**src/rtl/mem_arbiter_if.sv**
```systemverilog
// Requester and RAM-side signals of mem_arbiter bundled as one interface.
// The slave modport is the arbiter's view; master is the pipeline/RAM side.
interface mem_arbiter_if #(
    parameter int ADDR_W = 32,
    parameter int DATA_W = 32
) ();
    logic              d_req;
    logic              f_req;
    logic              d_we;
    logic [ADDR_W-1:0] d_addr;
    logic [ADDR_W-1:0] f_addr;
    logic [DATA_W-1:0] d_wdata;
    logic              d_ready;
    logic              f_ready;
    logic [DATA_W-1:0] d_rdata;
    logic [DATA_W-1:0] f_rdata;
    logic              ram_en;
    logic              ram_we;
    logic [ADDR_W-1:0] ram_addr;
    logic [DATA_W-1:0] ram_wdata;
    logic [DATA_W-1:0] ram_rdata;
    logic              busy;
    logic              grant;

    modport slave (
        input  d_req, f_req, d_we, d_addr, f_addr, d_wdata, ram_rdata,
        output d_ready, f_ready, d_rdata, f_rdata,
               ram_en, ram_we, ram_addr, ram_wdata, busy, grant
    );

    modport master (
        output d_req, f_req, d_we, d_addr, f_addr, d_wdata, ram_rdata,
        input  d_ready, f_ready, d_rdata, f_rdata,
               ram_en, ram_we, ram_addr, ram_wdata, busy, grant
    );
endinterface

```
**src/rtl/mem_arbiter.sv**
```systemverilog
// Two-port (D load/store, F fetch) arbiter for the single-port data RAM.
// Define ARB_ROUND_ROBIN_EN for round-robin ties; default is fixed D priority.
module mem_arbiter #(
    parameter int LATENCY = 1,
    parameter int ADDR_W  = 32,
    parameter int DATA_W  = 32
) (
    input  logic            clk,
    input  logic            reset,
    mem_arbiter_if.slave    bus
);
    typedef enum logic [1:0] {IDLE, ACCESS, RESP} state_t;

    localparam logic [3:0] CNT_INIT = 4'(LATENCY - 1);

    state_t            state, state_nxt;
    logic [3:0]        cnt, cnt_nxt;
    logic              grant_r, grant_nxt;
    logic              we_r, we_nxt;
    logic [ADDR_W-1:0] addr_r, addr_nxt;
    logic [DATA_W-1:0] wdata_r, wdata_nxt;
    logic [DATA_W-1:0] d_rdata_r, d_rdata_nxt;
    logic [DATA_W-1:0] f_rdata_r, f_rdata_nxt;
    logic              win_f;
`ifdef ARB_ROUND_ROBIN_EN
    logic              last_f, last_f_nxt;
`endif

    always_ff @(posedge clk) begin
        if (reset) begin
            state     <= IDLE;
            cnt       <= '0;
            grant_r   <= 1'b0;
            we_r      <= 1'b0;
            addr_r    <= '0;
            wdata_r   <= '0;
            d_rdata_r <= '0;
            f_rdata_r <= '0;
`ifdef ARB_ROUND_ROBIN_EN
            last_f    <= 1'b1;
`endif
        end else begin
            state     <= state_nxt;
            cnt       <= cnt_nxt;
            grant_r   <= grant_nxt;
            we_r      <= we_nxt;
            addr_r    <= addr_nxt;
            wdata_r   <= wdata_nxt;
            d_rdata_r <= d_rdata_nxt;
            f_rdata_r <= f_rdata_nxt;
`ifdef ARB_ROUND_ROBIN_EN
            last_f    <= last_f_nxt;
`endif
        end
    end

    always_comb begin
        state_nxt   = state;
        cnt_nxt     = cnt;
        grant_nxt   = grant_r;
        we_nxt      = we_r;
        addr_nxt    = addr_r;
        wdata_nxt   = wdata_r;
        d_rdata_nxt = d_rdata_r;
        f_rdata_nxt = f_rdata_r;
        // Uncontested F wins; ties go to D unless round-robin flips them.
        win_f       = bus.f_req & ~bus.d_req;
`ifdef ARB_ROUND_ROBIN_EN
        last_f_nxt  = last_f;
        if (bus.d_req && bus.f_req) win_f = ~last_f;
`endif
        case (state)
            IDLE: begin
                if (bus.d_req || bus.f_req) begin
                    state_nxt = ACCESS;
                    cnt_nxt   = CNT_INIT;
                    grant_nxt = win_f;
`ifdef ARB_ROUND_ROBIN_EN
                    last_f_nxt = win_f;
`endif
                    if (win_f) begin
                        we_nxt    = 1'b0;
                        addr_nxt  = bus.f_addr;
                        wdata_nxt = '0;
                    end else begin
                        we_nxt    = bus.d_we;
                        addr_nxt  = bus.d_addr;
                        wdata_nxt = bus.d_wdata;
                    end
                end
            end
            ACCESS: begin
                if (cnt == 4'd0) begin
                    state_nxt = RESP;
                    if (grant_r) f_rdata_nxt = bus.ram_rdata;
                    else         d_rdata_nxt = bus.ram_rdata;
                end else begin
                    cnt_nxt = cnt - 4'd1;
                end
            end
            RESP:    state_nxt = IDLE;
            default: state_nxt = IDLE;
        endcase
    end

    assign bus.ram_en    = (state == ACCESS);
    assign bus.ram_we    = (state == ACCESS) && we_r;
    assign bus.ram_addr  = addr_r;
    assign bus.ram_wdata = wdata_r;
    assign bus.d_ready   = (state == RESP) && !grant_r;
    assign bus.f_ready   = (state == RESP) && grant_r;
    assign bus.d_rdata   = d_rdata_r;
    assign bus.f_rdata   = f_rdata_r;
    assign bus.busy      = (state != IDLE);
    assign bus.grant     = grant_r;
endmodule

```
**src/flat_wrapper.sv**
```systemverilog
// flat-port wrapper written by rule: the top's interface ports become plain ports
module mem_arbiter_flat 
#(
    parameter int LATENCY = 1,
    parameter int ADDR_W  = 32,
    parameter int DATA_W  = 32
)
  (clk, reset, bus_d_req, bus_f_req, bus_d_we, bus_d_addr, bus_f_addr, bus_d_wdata, bus_ram_rdata, bus_d_ready, bus_f_ready, bus_d_rdata, bus_f_rdata, bus_ram_en, bus_ram_we, bus_ram_addr, bus_ram_wdata, bus_busy, bus_grant);
  mem_arbiter_if #(.ADDR_W(ADDR_W), .DATA_W(DATA_W)) bus_i ();
  input  logic clk;
  input  logic reset;
  input wire logic [$bits(bus_i.d_req)-1:0] bus_d_req;
  input wire logic [$bits(bus_i.f_req)-1:0] bus_f_req;
  input wire logic [$bits(bus_i.d_we)-1:0] bus_d_we;
  input wire logic [$bits(bus_i.d_addr)-1:0] bus_d_addr;
  input wire logic [$bits(bus_i.f_addr)-1:0] bus_f_addr;
  input wire logic [$bits(bus_i.d_wdata)-1:0] bus_d_wdata;
  input wire logic [$bits(bus_i.ram_rdata)-1:0] bus_ram_rdata;
  output wire logic [$bits(bus_i.d_ready)-1:0] bus_d_ready;
  output wire logic [$bits(bus_i.f_ready)-1:0] bus_f_ready;
  output wire logic [$bits(bus_i.d_rdata)-1:0] bus_d_rdata;
  output wire logic [$bits(bus_i.f_rdata)-1:0] bus_f_rdata;
  output wire logic [$bits(bus_i.ram_en)-1:0] bus_ram_en;
  output wire logic [$bits(bus_i.ram_we)-1:0] bus_ram_we;
  output wire logic [$bits(bus_i.ram_addr)-1:0] bus_ram_addr;
  output wire logic [$bits(bus_i.ram_wdata)-1:0] bus_ram_wdata;
  output wire logic [$bits(bus_i.busy)-1:0] bus_busy;
  output wire logic [$bits(bus_i.grant)-1:0] bus_grant;
  assign bus_i.d_req = bus_d_req;
  assign bus_i.f_req = bus_f_req;
  assign bus_i.d_we = bus_d_we;
  assign bus_i.d_addr = bus_d_addr;
  assign bus_i.f_addr = bus_f_addr;
  assign bus_i.d_wdata = bus_d_wdata;
  assign bus_i.ram_rdata = bus_ram_rdata;
  assign bus_d_ready = bus_i.d_ready;
  assign bus_f_ready = bus_i.f_ready;
  assign bus_d_rdata = bus_i.d_rdata;
  assign bus_f_rdata = bus_i.f_rdata;
  assign bus_ram_en = bus_i.ram_en;
  assign bus_ram_we = bus_i.ram_we;
  assign bus_ram_addr = bus_i.ram_addr;
  assign bus_ram_wdata = bus_i.ram_wdata;
  assign bus_busy = bus_i.busy;
  assign bus_grant = bus_i.grant;
  mem_arbiter #(.LATENCY(LATENCY), .ADDR_W(ADDR_W), .DATA_W(DATA_W)) u_core (.clk(clk), .reset(reset), .bus(bus_i));
endmodule
```
**config.mk**
```make
export PLATFORM = asap7
export DESIGN_NAME = mem_arbiter_flat
export DESIGN_NICKNAME = d
export VERILOG_FILES = /design/src/rtl/mem_arbiter_if.sv /design/src/rtl/mem_arbiter.sv /design/src/flat_wrapper.sv
export SDC_FILE = /design/constraint.sdc
export NUM_CORES = 1
export LEC_CHECK = 0
export ABC_AREA = 1
export BUFFER_PORTS_ARGS = -buffer_cell BUFx2_ASAP7_75t_R
export CAP_MARGIN = 20
export CORE_MARGIN = 2
export CORE_UTILIZATION = 39
export CORNER = BC
export CTS_CLUSTER_DIAMETER = 20
export DETAILED_ROUTE_END_ITERATION = 6
export HOLD_SLACK_MARGIN = 8.0
export PLACE_DENSITY_LB_ADDON = 0.08
export SKIP_CTS_REPAIR_TIMING = 1
export SLEW_MARGIN = 20
export SYNTH_ARGS = -nofsm -noshare
export SYNTH_HDL_FRONTEND = slang
export SYNTH_SLANG_ARGS = --single-unit
```
**constraint.sdc**
```tcl
# times in ps, capacitances in fF
create_clock -name clk -period 330 [get_ports clk]
set_clock_uncertainty 5 [all_clocks]
set_input_delay 33 -clock clk [delete_from_list [all_inputs] [get_ports clk]]
set_output_delay 33 -clock clk [all_outputs]
set_load 2 [all_outputs]
```
==> flow_results.xml, run 1 <==
<?xml version="1.0" encoding="UTF-8"?>
<metrics>
  <group name="logic_synthesis">
    <metric name="synthesis.instances" unit="">752</metric>
    <metric name="synthesis.nets" unit="">885</metric>
    <metric name="post_synth_num_cell_types" unit="">21</metric>
    <metric name="yosysWarningCount" unit="">1</metric>
    <metric name="synth_seq_area_share" unit="%">42.1</metric>
    <metric name="postSynthAreaPerCell" unit="um^2">0.125</metric>
    <metric name="synth_seq_cells" unit="">136</metric>
    <metric name="syn_area" unit="um^2">94.1</metric>
  </group>
  <group name="floorplan">
    <metric name="die-height" unit="um">19.5</metric>
    <metric name="core_area" unit="um^2">234</metric>
    <metric name="fp.dieArea" unit="um^2">382</metric>
    <metric name="chipWidth" unit="um">19.5</metric>
    <metric name="row_count" unit="">56</metric>
    <metric name="starting_utilization_of_the_core_area" unit="%">40.3</metric>
    <metric name="design.portCount" unit="">267</metric>
  </group>
  <group name="cts">
    <metric name="cts_htree_levels" unit="">4</metric>
    <metric name="clock_tree.buffer_depth" unit="">2</metric>
    <metric name="clock_latency" unit="ps">61</metric>
    <metric name="inserted_clock_buffers" unit="">17</metric>
    <metric name="clk_pin_slew" unit="ps">12</metric>
    <metric name="cts_tree" unit="">built</metric>
    <metric name="cts_sinks" unit="">136</metric>
    <metric name="clock_tree.root_cell" unit="">BUFx4</metric>
  </group>
  <group name="timing">
    <metric name="final-max-slew-violation-count" unit="">0</metric>
    <metric name="rsz0062_at_grt" unit="">no</metric>
    <metric name="timing.slew.headroom" unit="%">62.1</metric>
    <metric name="finalCritPeriodShare" unit="%">71.5</metric>
    <metric name="worst_pin_slew" unit="ps">121</metric>
    <metric name="setup_viol" unit="">0</metric>
    <metric name="achievable-frequency" unit="MHz">4240</metric>
    <metric name="hold_viol_final" unit="">58</metric>
    <metric name="fin_tns_setup" unit="ps">0</metric>
    <metric name="layout_setup_ws" unit="ps">93.9</metric>
    <metric name="hold_slack" unit="ps">-19.1</metric>
    <metric name="final.min_clock_period" unit="ps">236</metric>
  </group>
  <group name="layout">
    <metric name="area_growth" unit="%">45.6</metric>
    <metric name="most_frequent_cells_in_the_layout" unit="">BUFx2, INVx1, DFFHQNx1</metric>
    <metric name="multi_input_area" unit="um^2">44.1</metric>
    <metric name="mostFrequentLayoutCell" unit="">BUFx2</metric>
    <metric name="regArea" unit="um^2">39.7</metric>
    <metric name="n_antenna_cell" unit="">0</metric>
    <metric name="fillers" unit="">1298</metric>
    <metric name="drive_gt1_share" unit="%">50.1</metric>
    <metric name="instances_no_fill" unit="">1353</metric>
    <metric name="final_nets" unit="">1361</metric>
  </group>
  <group name="worst_setup_path">
    <metric name="reg2reg_slack" unit="ps">95</metric>
    <metric name="crit_path_top_delay_cell" unit="">DFFHQNx1</metric>
    <metric name="crit_path_max_fanout" unit="">8</metric>
    <metric name="setup.worst_path.start_class" unit="">register</metric>
    <metric name="end_kind" unit="">output pin</metric>
    <metric name="cp.arrival" unit="ps">198</metric>
    <metric name="worstPathRequired" unit="ps">292</metric>
    <metric name="worstPathCellList" unit="">NOR2x2 -&gt; INVx1 -&gt; NOR2x1 -&gt; BUFx2</metric>
    <metric name="crit_path_max_incr_delay" unit="ps">53</metric>
    <metric name="critical_path_class" unit="">register to output pin</metric>
  </group>
  <group name="route">
    <metric name="wirelength" unit="um">2590</metric>
    <metric name="wl_m2" unit="um">912</metric>
    <metric name="ant_nets" unit="">0</metric>
    <metric name="vias_per_cell" unit="">5.80</metric>
    <metric name="detailroute.via_count" unit="">7848</metric>
    <metric name="routedWlPerCell" unit="um">1.91</metric>
    <metric name="first_pass_iters" unit="">3</metric>
    <metric name="m3_length" unit="um">1130</metric>
    <metric name="route.m4.wl" unit="um">310</metric>
    <metric name="dr.first_iter.drc_count" unit="">97</metric>
    <metric name="drt_drc_violations_left" unit="">0</metric>
  </group>
  <group name="global_routing">
    <metric name="number_of_global_route_vias_before_repair" unit="">6565</metric>
    <metric name="gr-usage-all-layers" unit="%">7.49</metric>
    <metric name="maximum_number_of_pins_on_one_net_before_global_route_repair" unit="">68</metric>
    <metric name="wire_length_of_the_first_global_routing_pass" unit="um">3630</metric>
    <metric name="grt-ovfl-total" unit="">0</metric>
  </group>
  <group name="placed_design">
    <metric name="io_buffer_count" unit="">266</metric>
    <metric name="dp.final_hpwl" unit="um">1820</metric>
    <metric name="place.detailed.instances" unit="">1095</metric>
    <metric name="dpl_worst_slack" unit="ps">108</metric>
    <metric name="gpl.final_weighted_congestion" unit="">0.534</metric>
  </group>
  <group name="run_status">
    <metric name="violations" unit="">negative hold slack</metric>
    <metric name="status" unit="">complete, but fails checks</metric>
  </group>
  <group name="power">
    <metric name="totalPowerFinal" unit="mW">2.11</metric>
    <metric name="irDropWorstVdd" unit="uV">4890</metric>
    <metric name="power_density" unit="mW/mm^2">15400</metric>
    <metric name="power_leakage" unit="nW">82.3</metric>
  </group>
  <group name="job">
    <metric name="cap_viol_max_count" unit="">0</metric>
  </group>
  <group name="worst_hold_path">
    <metric name="timing.hold.worst.class" unit="">input pin to register</metric>
  </group>
</metrics>
## power by group
part	total (mW)	switching (mW)	internal, mW
sequential	0.763	0.0359	0.727
clock	0.744	0.284	0.459
combinational	0.605	0.312	0.293
total	2.11	0.632	1.48
## layer usage
layer / vias up / global-route usage [%] / share of wire [%]
M2: 3910 / 14.4 / 35
M7: - / 0 / 0
M5: 2 / 4.89 / 9.0
M4: 187 / 5.93 / 12
M3: 446 / 12.3 / 44
M1: 3303 / - / -
M6: 0 / 0 / 0
## final cells by class
class                   count  share of cell area [%]
clock inverters             8                   0.883
clock buffers              24                    3.77
well taps                 112                    2.38
flip-flops and latches    136                    28.9
repair buffers            507                    27.4
multi-input cells         427                    32.2
inverters                 139                    4.48
## cells in the mapped netlist
library cell  number  share of area [%]
NOR2x1           101                9.4
BUFx3              9               0.84
NOR2x2             3               0.46
AOI22x1           31                4.8
NAND2x2            2               0.31
DFFHQNx1         136                 42
NAND3x2            2               0.62
OAI21x1           65                8.1
AOI21x1           70                8.7
AND2x2            70                6.5
INVx1            136                6.3
NAND3x1            4               0.68
NAND2x1            7               0.65
INVx3              1              0.077
BUFx5              5               0.62
OA21x2             3               0.33
AO21x1            34                3.2
AND3x1            35                3.3
BUFx6f             3               0.46
INVx2              2               0.12
BUFx2             33                2.6
## sequential cells by signal, summed over array words and instances (netlist names)
register and cells:
u_core.bus.d_rdata 32, u_core.bus.f_rdata 32, u_core.bus.grant 1, u_core.bus.ram_addr 32, u_core.bus.ram_wdata 32, u_core.cnt 4, u_core.state 2, u_core.we_r 1
## worst paths after layout
path / startpoint / end / cells past startpoint
hold reg to reg: u_core.bus.ram_addr[25]$_SDFFE_PP0P_ / u_core.bus.ram_addr[25]$_SDFFE_PP0P_ / 2
setup / recovery: u_core.state[0]$_SDFFE_PP0P_ / bus_ram_we / 4
hold / removal: bus_d_addr[6] / u_core.bus.ram_addr[6]$_SDFFE_PP0P_ / 3
setup reg to reg: u_core.state[0]$_SDFFE_PP0P_ / u_core.bus.ram_wdata[21]$_SDFFE_PP0P_ / 7
## per-stage QoR
stage | cell area (um^2) | utilization (%)
after floorplan | 94.1 | -
after global placement | 114 | 48.9
after detailed placement | 114 | 48.9
after CTS | 121 | 51.7
after global routing | 137 | 58.7
final | 137 | 58.7
## critical path: cells and delay by family (launching register included)
| kind | cells | cell delay (ps) |
|---|---|---|
| buf+inv | 2 | 43 |
| flops | 1 | 53 |
| simple gates | 2 | 38 |
## cells by family after synthesis
| family | after synthesis | share of synthesized area, % |
|---|---|---|
| simple gates | 224 | 21.9 |
| compound gates | 203 | 25.0 |
| buf+inv | 189 | 11.0 |
| flops | 136 | 42.1 |
Power figures use the tool's default switching activity.
==> inputs of run 2 (changes only) <==
- ABC_AREA: 1 -> 0
- clock period: 330 -> 210 ps (I/O delays scaled with it)
==> run 2 against run 1 <==
The flow still finishes with violations (negative hold slack). Largest power group is now the clock network. Critical path depth rose by 2. Via count fell by 0.99%. First-iteration DRC count rose by 47%. Synthesized area fell by 6.6%. Largest cell class is now sequential cells. Combinational power rose by 4.6%. Wire length fell by 2.7%.
==> flow_results.xml, run 2 <==
<?xml version="1.0" encoding="UTF-8"?>
<metrics>
  <group name="run_status">
    <metric name="status" unit="">complete, but fails checks</metric>
    <metric name="violations" unit="">negative hold slack</metric>
  </group>
  <group name="power">
    <metric name="power_density" unit="mW/mm^2">23600</metric>
    <metric name="power_leakage" unit="nW">83.1</metric>
    <metric name="irDropWorstVdd" unit="uV">6640</metric>
  </group>
  <group name="worst_setup_path">
    <metric name="critical_path_class" unit="">register to register</metric>
    <metric name="timing.critical_path.depth" unit="">6</metric>
    <metric name="cpLargestDelayFamily" unit="">buffers and inverters</metric>
    <metric name="cp.arrival" unit="ps">252</metric>
    <metric name="crit_path_top_delay_cell" unit="">DFFHQNx2</metric>
    <metric name="setup.worst_path.start_class" unit="">register</metric>
    <metric name="end_kind" unit="">register</metric>
    <metric name="crit_path_max_fanout" unit="">34</metric>
    <metric name="worst-r2r-cell-count" unit="">6</metric>
    <metric name="worstPathRequired" unit="ps">258</metric>
    <metric name="crit_path_max_incr_delay" unit="ps">48</metric>
    <metric name="worstPathCellList" unit="">BUFx3 -&gt; OR5x2 -&gt; BUFx6f -&gt; NAND2x1 -&gt; OA211x2 -&gt; BUFx2</metric>
    <metric name="cp_num_buf_inv" unit="">3</metric>
  </group>
  <group name="global_routing">
    <metric name="grt-ovfl-total" unit="">0</metric>
    <metric name="wire_length_of_the_first_global_routing_pass" unit="um">3540</metric>
    <metric name="gr-usage-all-layers" unit="%">7.60</metric>
    <metric name="number_of_global_route_vias_before_repair" unit="">6590</metric>
    <metric name="maximum_number_of_pins_on_one_net_before_global_route_repair" unit="">45</metric>
  </group>
  <group name="timing">
    <metric name="finalCritPeriodShare" unit="%">97.4</metric>
    <metric name="achievable-frequency" unit="MHz">4890</metric>
    <metric name="worst_pin_slew" unit="ps">60.6</metric>
    <metric name="hold_viol_final" unit="">39</metric>
    <metric name="final-max-slew-violation-count" unit="">0</metric>
    <metric name="hold_slack" unit="ps">-21.0</metric>
    <metric name="rsz0062_at_grt" unit="">no</metric>
    <metric name="final.min_clock_period" unit="ps">205</metric>
    <metric name="timing.slew.headroom" unit="%">81.1</metric>
    <metric name="setup_viol" unit="">0</metric>
  </group>
  <group name="floorplan">
    <metric name="design.portCount" unit="">267</metric>
    <metric name="starting_utilization_of_the_core_area" unit="%">39.6</metric>
    <metric name="core_area" unit="um^2">222</metric>
    <metric name="row_count" unit="">55</metric>
    <metric name="die-height" unit="um">19.0</metric>
    <metric name="fp.dieArea" unit="um^2">362</metric>
    <metric name="chipWidth" unit="um">19.0</metric>
  </group>
  <group name="logic_synthesis">
    <metric name="async_reset_ff_share" unit="%">0</metric>
    <metric name="most_common_cell_in_the_netlist" unit="">INVx1</metric>
    <metric name="yosysWarningCount" unit="">1</metric>
    <metric name="synthesis.instances" unit="">689</metric>
    <metric name="synth_seq_cells" unit="">136</metric>
    <metric name="synth_seq_area_share" unit="%">45.1</metric>
    <metric name="syn_area" unit="um^2">88.0</metric>
    <metric name="postSynthAreaPerCell" unit="um^2">0.128</metric>
    <metric name="synthTopCellsByArea" unit="">DFFHQNx1, OA211x2, INVx1</metric>
    <metric name="synth_top_flop_cell" unit="">DFFHQNx1</metric>
    <metric name="netlist.area_leader.share" unit="%">45.1</metric>
    <metric name="synthesis.nets" unit="">822</metric>
    <metric name="yosysTopAreaCell" unit="">DFFHQNx1</metric>
    <metric name="netlist_top_cells_count" unit="">INVx1, DFFHQNx1, OA211x2</metric>
    <metric name="post_synth_num_cell_types" unit="">22</metric>
  </group>
  <group name="placed_design">
    <metric name="gpl.final_weighted_congestion" unit="">0.555</metric>
    <metric name="io_buffer_count" unit="">266</metric>
    <metric name="dp.final_hpwl" unit="um">1820</metric>
    <metric name="place.detailed.instances" unit="">1032</metric>
    <metric name="placement.cell_area" unit="um^2">107</metric>
  </group>
  <group name="cts">
    <metric name="clk_pin_slew" unit="ps">12</metric>
    <metric name="cts_tree" unit="">built</metric>
    <metric name="cts_sinks" unit="">136</metric>
    <metric name="clock_tree.buffer_depth" unit="">2</metric>
    <metric name="cts_htree_levels" unit="">4</metric>
    <metric name="clock_tree.root_cell" unit="">BUFx4</metric>
    <metric name="inserted_clock_buffers" unit="">17</metric>
    <metric name="clock_latency" unit="ps">61</metric>
  </group>
  <group name="route">
    <metric name="vias_per_cell" unit="">6.06</metric>
    <metric name="m3_length" unit="um">1100</metric>
    <metric name="wl_m2" unit="um">929</metric>
    <metric name="ant_nets" unit="">0</metric>
    <metric name="drt_drc_violations_left" unit="">0</metric>
    <metric name="first_pass_iters" unit="">4</metric>
    <metric name="route.m4.wl" unit="um">311</metric>
    <metric name="routedWlPerCell" unit="um">1.96</metric>
    <metric name="wirelength" unit="um">2520</metric>
    <metric name="detailroute.via_count" unit="">7770</metric>
    <metric name="dr.first_iter.drc_count" unit="">143</metric>
  </group>
  <group name="layout">
    <metric name="instances_no_fill" unit="">1283</metric>
    <metric name="fillers" unit="">1150</metric>
    <metric name="mostFrequentLayoutCell" unit="">BUFx2</metric>
    <metric name="most_frequent_cells_in_the_layout" unit="">BUFx2, INVx1, DFFHQNx1</metric>
    <metric name="area_growth" unit="%">47.7</metric>
    <metric name="final_nets" unit="">1293</metric>
    <metric name="layout.cell_area.non_filler" unit="um^2">130</metric>
    <metric name="drive_gt1_share" unit="%">61.2</metric>
    <metric name="n_antenna_cell" unit="">0</metric>
  </group>
  <group name="job">
    <metric name="cap_viol_max_count" unit="">0</metric>
  </group>
  <group name="worst_hold_path">
    <metric name="timing.hold.worst.class" unit="">input pin to register</metric>
    <metric name="holdPathStages" unit="">3</metric>
  </group>
</metrics>
run 2: cell types whose count changed after synthesis, sizes merged, moves of 6 or more:
cell   previous run  this run
AND2             70        36
OAI21            65         0
AOI21            70         0
AO22              0        32
AOI22            31         0
OR2               0        32
NAND3             6         0
NAND2             9        69
OA211             0       100
NOR2            104         2
run 2: logic make-up after synthesis:
family          share of synthesized area, %
buf+inv                                 14.1
compound gates                          22.1
flops                                   45.1
simple gates                            18.7
run 2: worst register-to-register path, stage by stage, from the launching register on:
cell      delay, ps
DFFHQNx2         48
BUFx3            21
OR5x2            40
BUFx6f           22
NAND2x1          28
OA211x2          21
BUFx2            13
run 2: metrics by stage:
stage / worst slack, ps / util, % / TNS [ps] / hold slack, ps / power [mW]
finish: 5.36 / 58.5 / 0 / -21.0 / 3.07
CTS: -20.8 / 51.3 / -27.3 / -36.8 / 2.98
global route: 1.82 / 58.5 / 0 / -24.0 / 3.15
detailed placement: 17.5 / 48.1 / 0 / 30.1 / 1.68
floorplan: 32.3 / - / 0 / 12.4 / 1.54
global placement: 20.6 / 48.1 / 0 / 29.9 / 1.68
run 2: per-layer routing:
| layer | track usage (%) | part of all wire, % | up-vias |
|---|---|---|---|
| M4 | 5.55 | 12 | 151 |
| M3 | 12.6 | 44 | 478 |
| M6 | 0 | 0 | 0 |
| M2 | 15.4 | 37 | 3953 |
| M7 | 0 | 0 | - |
| M1 | - | - | 3188 |
| M5 | 4.43 | 7.1 | 0 |
run 2: worst paths after layout:
check                                                to  slack, ps                     startpoint
setup reg to reg    u_core.bus.d_rdata[24]$_SDFFE_PP0P_          5   u_core.state[0]$_SDFFE_PP0P_
setup / recovery    u_core.bus.d_rdata[24]$_SDFFE_PP0P_          5   u_core.state[0]$_SDFFE_PP0P_
hold reg to reg           u_core.bus.grant$_SDFFE_PP0P_         51  u_core.bus.grant$_SDFFE_PP0P_
hold / removal    u_core.bus.ram_wdata[17]$_SDFFE_PP0P_        -21                bus_d_wdata[17]
run 2: power by group:
| group | total, mW | switching, mW | internal, mW |
|---|---|---|---|
| logic | 0.633 | 0.275 | 0.357 |
| registers | 1.12 | 0.0356 | 1.09 |
| clock network | 1.32 | 0.441 | 0.874 |
| total | 3.07 | 0.753 | 2.32 |
run 2: layout make-up:
class | instances | area (um^2) | share of cell area (%)
Sequential cell | 136 | 39.7 | 30.5
Timing Repair Buffer | 506 | 37.7 | 29.0
Multi-Input combinational cell | 358 | 36.0 | 27.7
Clock buffer | 26 | 6.25 | 4.81
Inverter | 141 | 6.25 | 4.81
Tap cell | 110 | 3.21 | 2.47
Clock inverter | 6 | 0.831 | 0.640
==> inputs of run 3 (changes only) <==
- clock period: 210 -> 260 ps (I/O delays scaled with it)
==> run 3 against run 2 <==
The run still ends with negative hold slack unresolved. Setup slack better by 17 ps. Core utilization is 0.68 points lower. Register-to-register slack better by 22 ps. Worst hold slack better by 5.3 ps. Die area stayed put. Total power is 23% lower.
==> flow_results.xml, run 3 (synthesis results as in run 2) <==
<?xml version="1.0" encoding="UTF-8"?>
<metrics>
  <group name="run_status">
    <metric name="status" unit="">complete, but fails checks</metric>
    <metric name="violations" unit="">negative hold slack</metric>
  </group>
  <group name="worst_setup_path">
    <metric name="crit_path_top_delay_cell" unit="">DFFHQNx1</metric>
    <metric name="worst-r2r-cell-count" unit="">6</metric>
    <metric name="setup.worst_path.start_class" unit="">register</metric>
    <metric name="worstReg2RegEnd" unit="">u_core.bus.f_rdata[15]$_SDFFE_PP0P_</metric>
    <metric name="cpLargestDelayFamily" unit="">buffers and inverters</metric>
    <metric name="worstPathCellList" unit="">INVx1 -&gt; NAND2x1 -&gt; INVx1 -&gt; BUFx2</metric>
    <metric name="reg2reg_slack" unit="ps">28</metric>
    <metric name="crit_path_max_fanout" unit="">10</metric>
    <metric name="critical_path_class" unit="">register to output pin</metric>
    <metric name="critical_path.reg2reg.startpoint" unit="">u_core.state[1]$_SDFFE_PP0P_</metric>
    <metric name="crit_path_max_incr_delay" unit="ps">61</metric>
    <metric name="timing.critical_path.mode_cell" unit="">INVx1</metric>
    <metric name="cp_num_buf_inv" unit="">3</metric>
    <metric name="cp.arrival" unit="ps">206</metric>
    <metric name="end_kind" unit="">output pin</metric>
    <metric name="worstPathRequired" unit="ps">229</metric>
  </group>
  <group name="cts">
    <metric name="clk_pin_slew" unit="ps">12</metric>
    <metric name="cts_htree_levels" unit="">4</metric>
    <metric name="inserted_clock_buffers" unit="">17</metric>
    <metric name="clock_tree.root_cell" unit="">BUFx4</metric>
    <metric name="cts_sinks" unit="">136</metric>
    <metric name="clock_tree.buffer_depth" unit="">2</metric>
    <metric name="clock_latency" unit="ps">61</metric>
    <metric name="cts_tree" unit="">built</metric>
  </group>
  <group name="power">
    <metric name="totalPowerFinal" unit="mW">2.37</metric>
    <metric name="power_leakage" unit="nW">81.2</metric>
    <metric name="irDropWorstVdd" unit="uV">4990</metric>
    <metric name="power_density" unit="mW/mm^2">18400</metric>
  </group>
  <group name="timing">
    <metric name="finalCritPeriodShare" unit="%">91.3</metric>
    <metric name="worst_pin_slew" unit="ps">85.4</metric>
    <metric name="rsz0062_at_grt" unit="">no</metric>
    <metric name="final-max-slew-violation-count" unit="">0</metric>
    <metric name="achievable-frequency" unit="MHz">4210</metric>
    <metric name="hold_viol_final" unit="">38</metric>
    <metric name="hold_slack" unit="ps">-15.7</metric>
    <metric name="timing.slew.headroom" unit="%">73.3</metric>
    <metric name="final.min_clock_period" unit="ps">237</metric>
    <metric name="setup_viol" unit="">0</metric>
    <metric name="fin_tns_setup" unit="ps">0</metric>
  </group>
  <group name="worst_hold_path">
    <metric name="holdPathStages" unit="">3</metric>
    <metric name="timing.hold.worst.class" unit="">input pin to register</metric>
    <metric name="worst_hold_path.endpoint" unit="">u_core.bus.ram_wdata[13]$_SDFFE_PP0P_</metric>
    <metric name="startpoint_of_the_tightest_hold_check_path" unit="">bus_d_wdata[13]</metric>
  </group>
  <group name="layout">
    <metric name="area_growth" unit="%">46.0</metric>
    <metric name="mostFrequentLayoutCell" unit="">BUFx2</metric>
    <metric name="final_nets" unit="">1284</metric>
    <metric name="drive_gt1_share" unit="%">60.6</metric>
    <metric name="n_antenna_cell" unit="">0</metric>
    <metric name="most_frequent_cells_in_the_layout" unit="">BUFx2, INVx1, DFFHQNx1</metric>
    <metric name="layout.cell_area.non_filler" unit="um^2">128</metric>
  </group>
  <group name="floorplan">
    <metric name="starting_utilization_of_the_core_area" unit="%">39.6</metric>
    <metric name="core_area" unit="um^2">222</metric>
    <metric name="design.portCount" unit="">267</metric>
    <metric name="chipWidth" unit="um">19.0</metric>
    <metric name="fp.dieArea" unit="um^2">362</metric>
    <metric name="die-height" unit="um">19.0</metric>
    <metric name="row_count" unit="">55</metric>
  </group>
  <group name="route">
    <metric name="detailroute.via_count" unit="">7707</metric>
    <metric name="first_pass_iters" unit="">4</metric>
    <metric name="wl_m2" unit="um">922</metric>
    <metric name="wirelength" unit="um">2480</metric>
    <metric name="drt_drc_violations_left" unit="">0</metric>
    <metric name="dr.first_iter.drc_count" unit="">88</metric>
    <metric name="vias_per_cell" unit="">6.05</metric>
    <metric name="routedWlPerCell" unit="um">1.95</metric>
    <metric name="route.m4.wl" unit="um">330</metric>
    <metric name="ant_nets" unit="">0</metric>
    <metric name="m3_length" unit="um">1060</metric>
  </group>
  <group name="global_routing">
    <metric name="grt-ovfl-total" unit="">0</metric>
    <metric name="wire_length_of_the_first_global_routing_pass" unit="um">3500</metric>
    <metric name="gr-usage-all-layers" unit="%">7.56</metric>
    <metric name="number_of_global_route_vias_before_repair" unit="">6538</metric>
    <metric name="maximum_number_of_pins_on_one_net_before_global_route_repair" unit="">59</metric>
  </group>
  <group name="placed_design">
    <metric name="io_buffer_count" unit="">266</metric>
    <metric name="gpl.final_weighted_congestion" unit="">0.554</metric>
    <metric name="dp.final_hpwl" unit="um">1820</metric>
    <metric name="placement.cell_area" unit="um^2">107</metric>
  </group>
  <group name="job">
    <metric name="cap_viol_max_count" unit="">0</metric>
  </group>
</metrics>
==> run 3: worst max-delay path by stage <==
stage / start / end / slack (ps) / cells after the start
3_5_place_dp: u_core.state[1]$_SDFFE_PP0P_ / u_core.bus.f_rdata[20]$_SDFFE_PP0P_ / 38 / 5
4_1_cts: u_core.state[0]$_SDFFE_PP0P_ / bus_ram_en / 21 / 4
3_3_place_gp: u_core.state[1]$_SDFFE_PP0P_ / u_core.bus.f_rdata[15]$_SDFFE_PP0P_ / 41 / 5
5_1_grt: u_core.state[0]$_SDFFE_PP0P_ / bus_ram_en / 12 / 4
6_report: u_core.state[0]$_SDFFE_PP0P_ / bus_ram_en / 23 / 4
2_1_floorplan: u_core.cnt[2]$_SDFFE_PP0P_ / u_core.bus.f_rdata[10]$_SDFFE_PP0P_ / 82 / 6
==> run 3: cell type report <==
| class | instances | area (um^2) |
|---|---|---|
| Fill cell | 1212 | 93.7 |
| Inverter | 141 | 6.23 |
| Tap cell | 110 | 3.21 |
| Clock inverter | 8 | 1.04 |
| Timing Repair Buffer | 497 | 37.1 |
| Multi-Input combinational cell | 358 | 36.0 |
| Clock buffer | 24 | 5.25 |
| Sequential cell | 136 | 39.7 |
==> run 3: metrics by stage <==
step	worst slack [ps]	std cells	utilization [%]
after detailed placement	38.1	1029	48.0
after CTS	21.0	1061	50.8
after global routing	12.4	1274	57.8
final	22.6	1274	57.8
after floorplan	82.3	689	-
after global placement	40.9	1029	48.0
==> run 3: worst register-to-register path, stage delays in order, from the launching register on <==
cell	delay [ps]
DFFHQNx1	64
INVx3	15
OR5x2	60
BUFx6f	37
NAND2x1	12
OA211x2	20
BUFx2	13
==> run 3: report_power, final <==
part	switching, mW	leakage (nW)	internal [mW]	total, mW
logic	0.220	53.4	0.290	0.511
registers	0.0306	22.1	0.877	0.907
clock network	0.353	5.73	0.596	0.949
==> run 3: per-layer routing <==
metal	track usage [%]	vias up	part of all wire (%)
M1	-	3170	-
M2	15.3	3881	37
M3	12.7	496	43
M4	5.69	158	13
M5	4.11	2	6.6
M6	0	0	0
M7	0	-	0
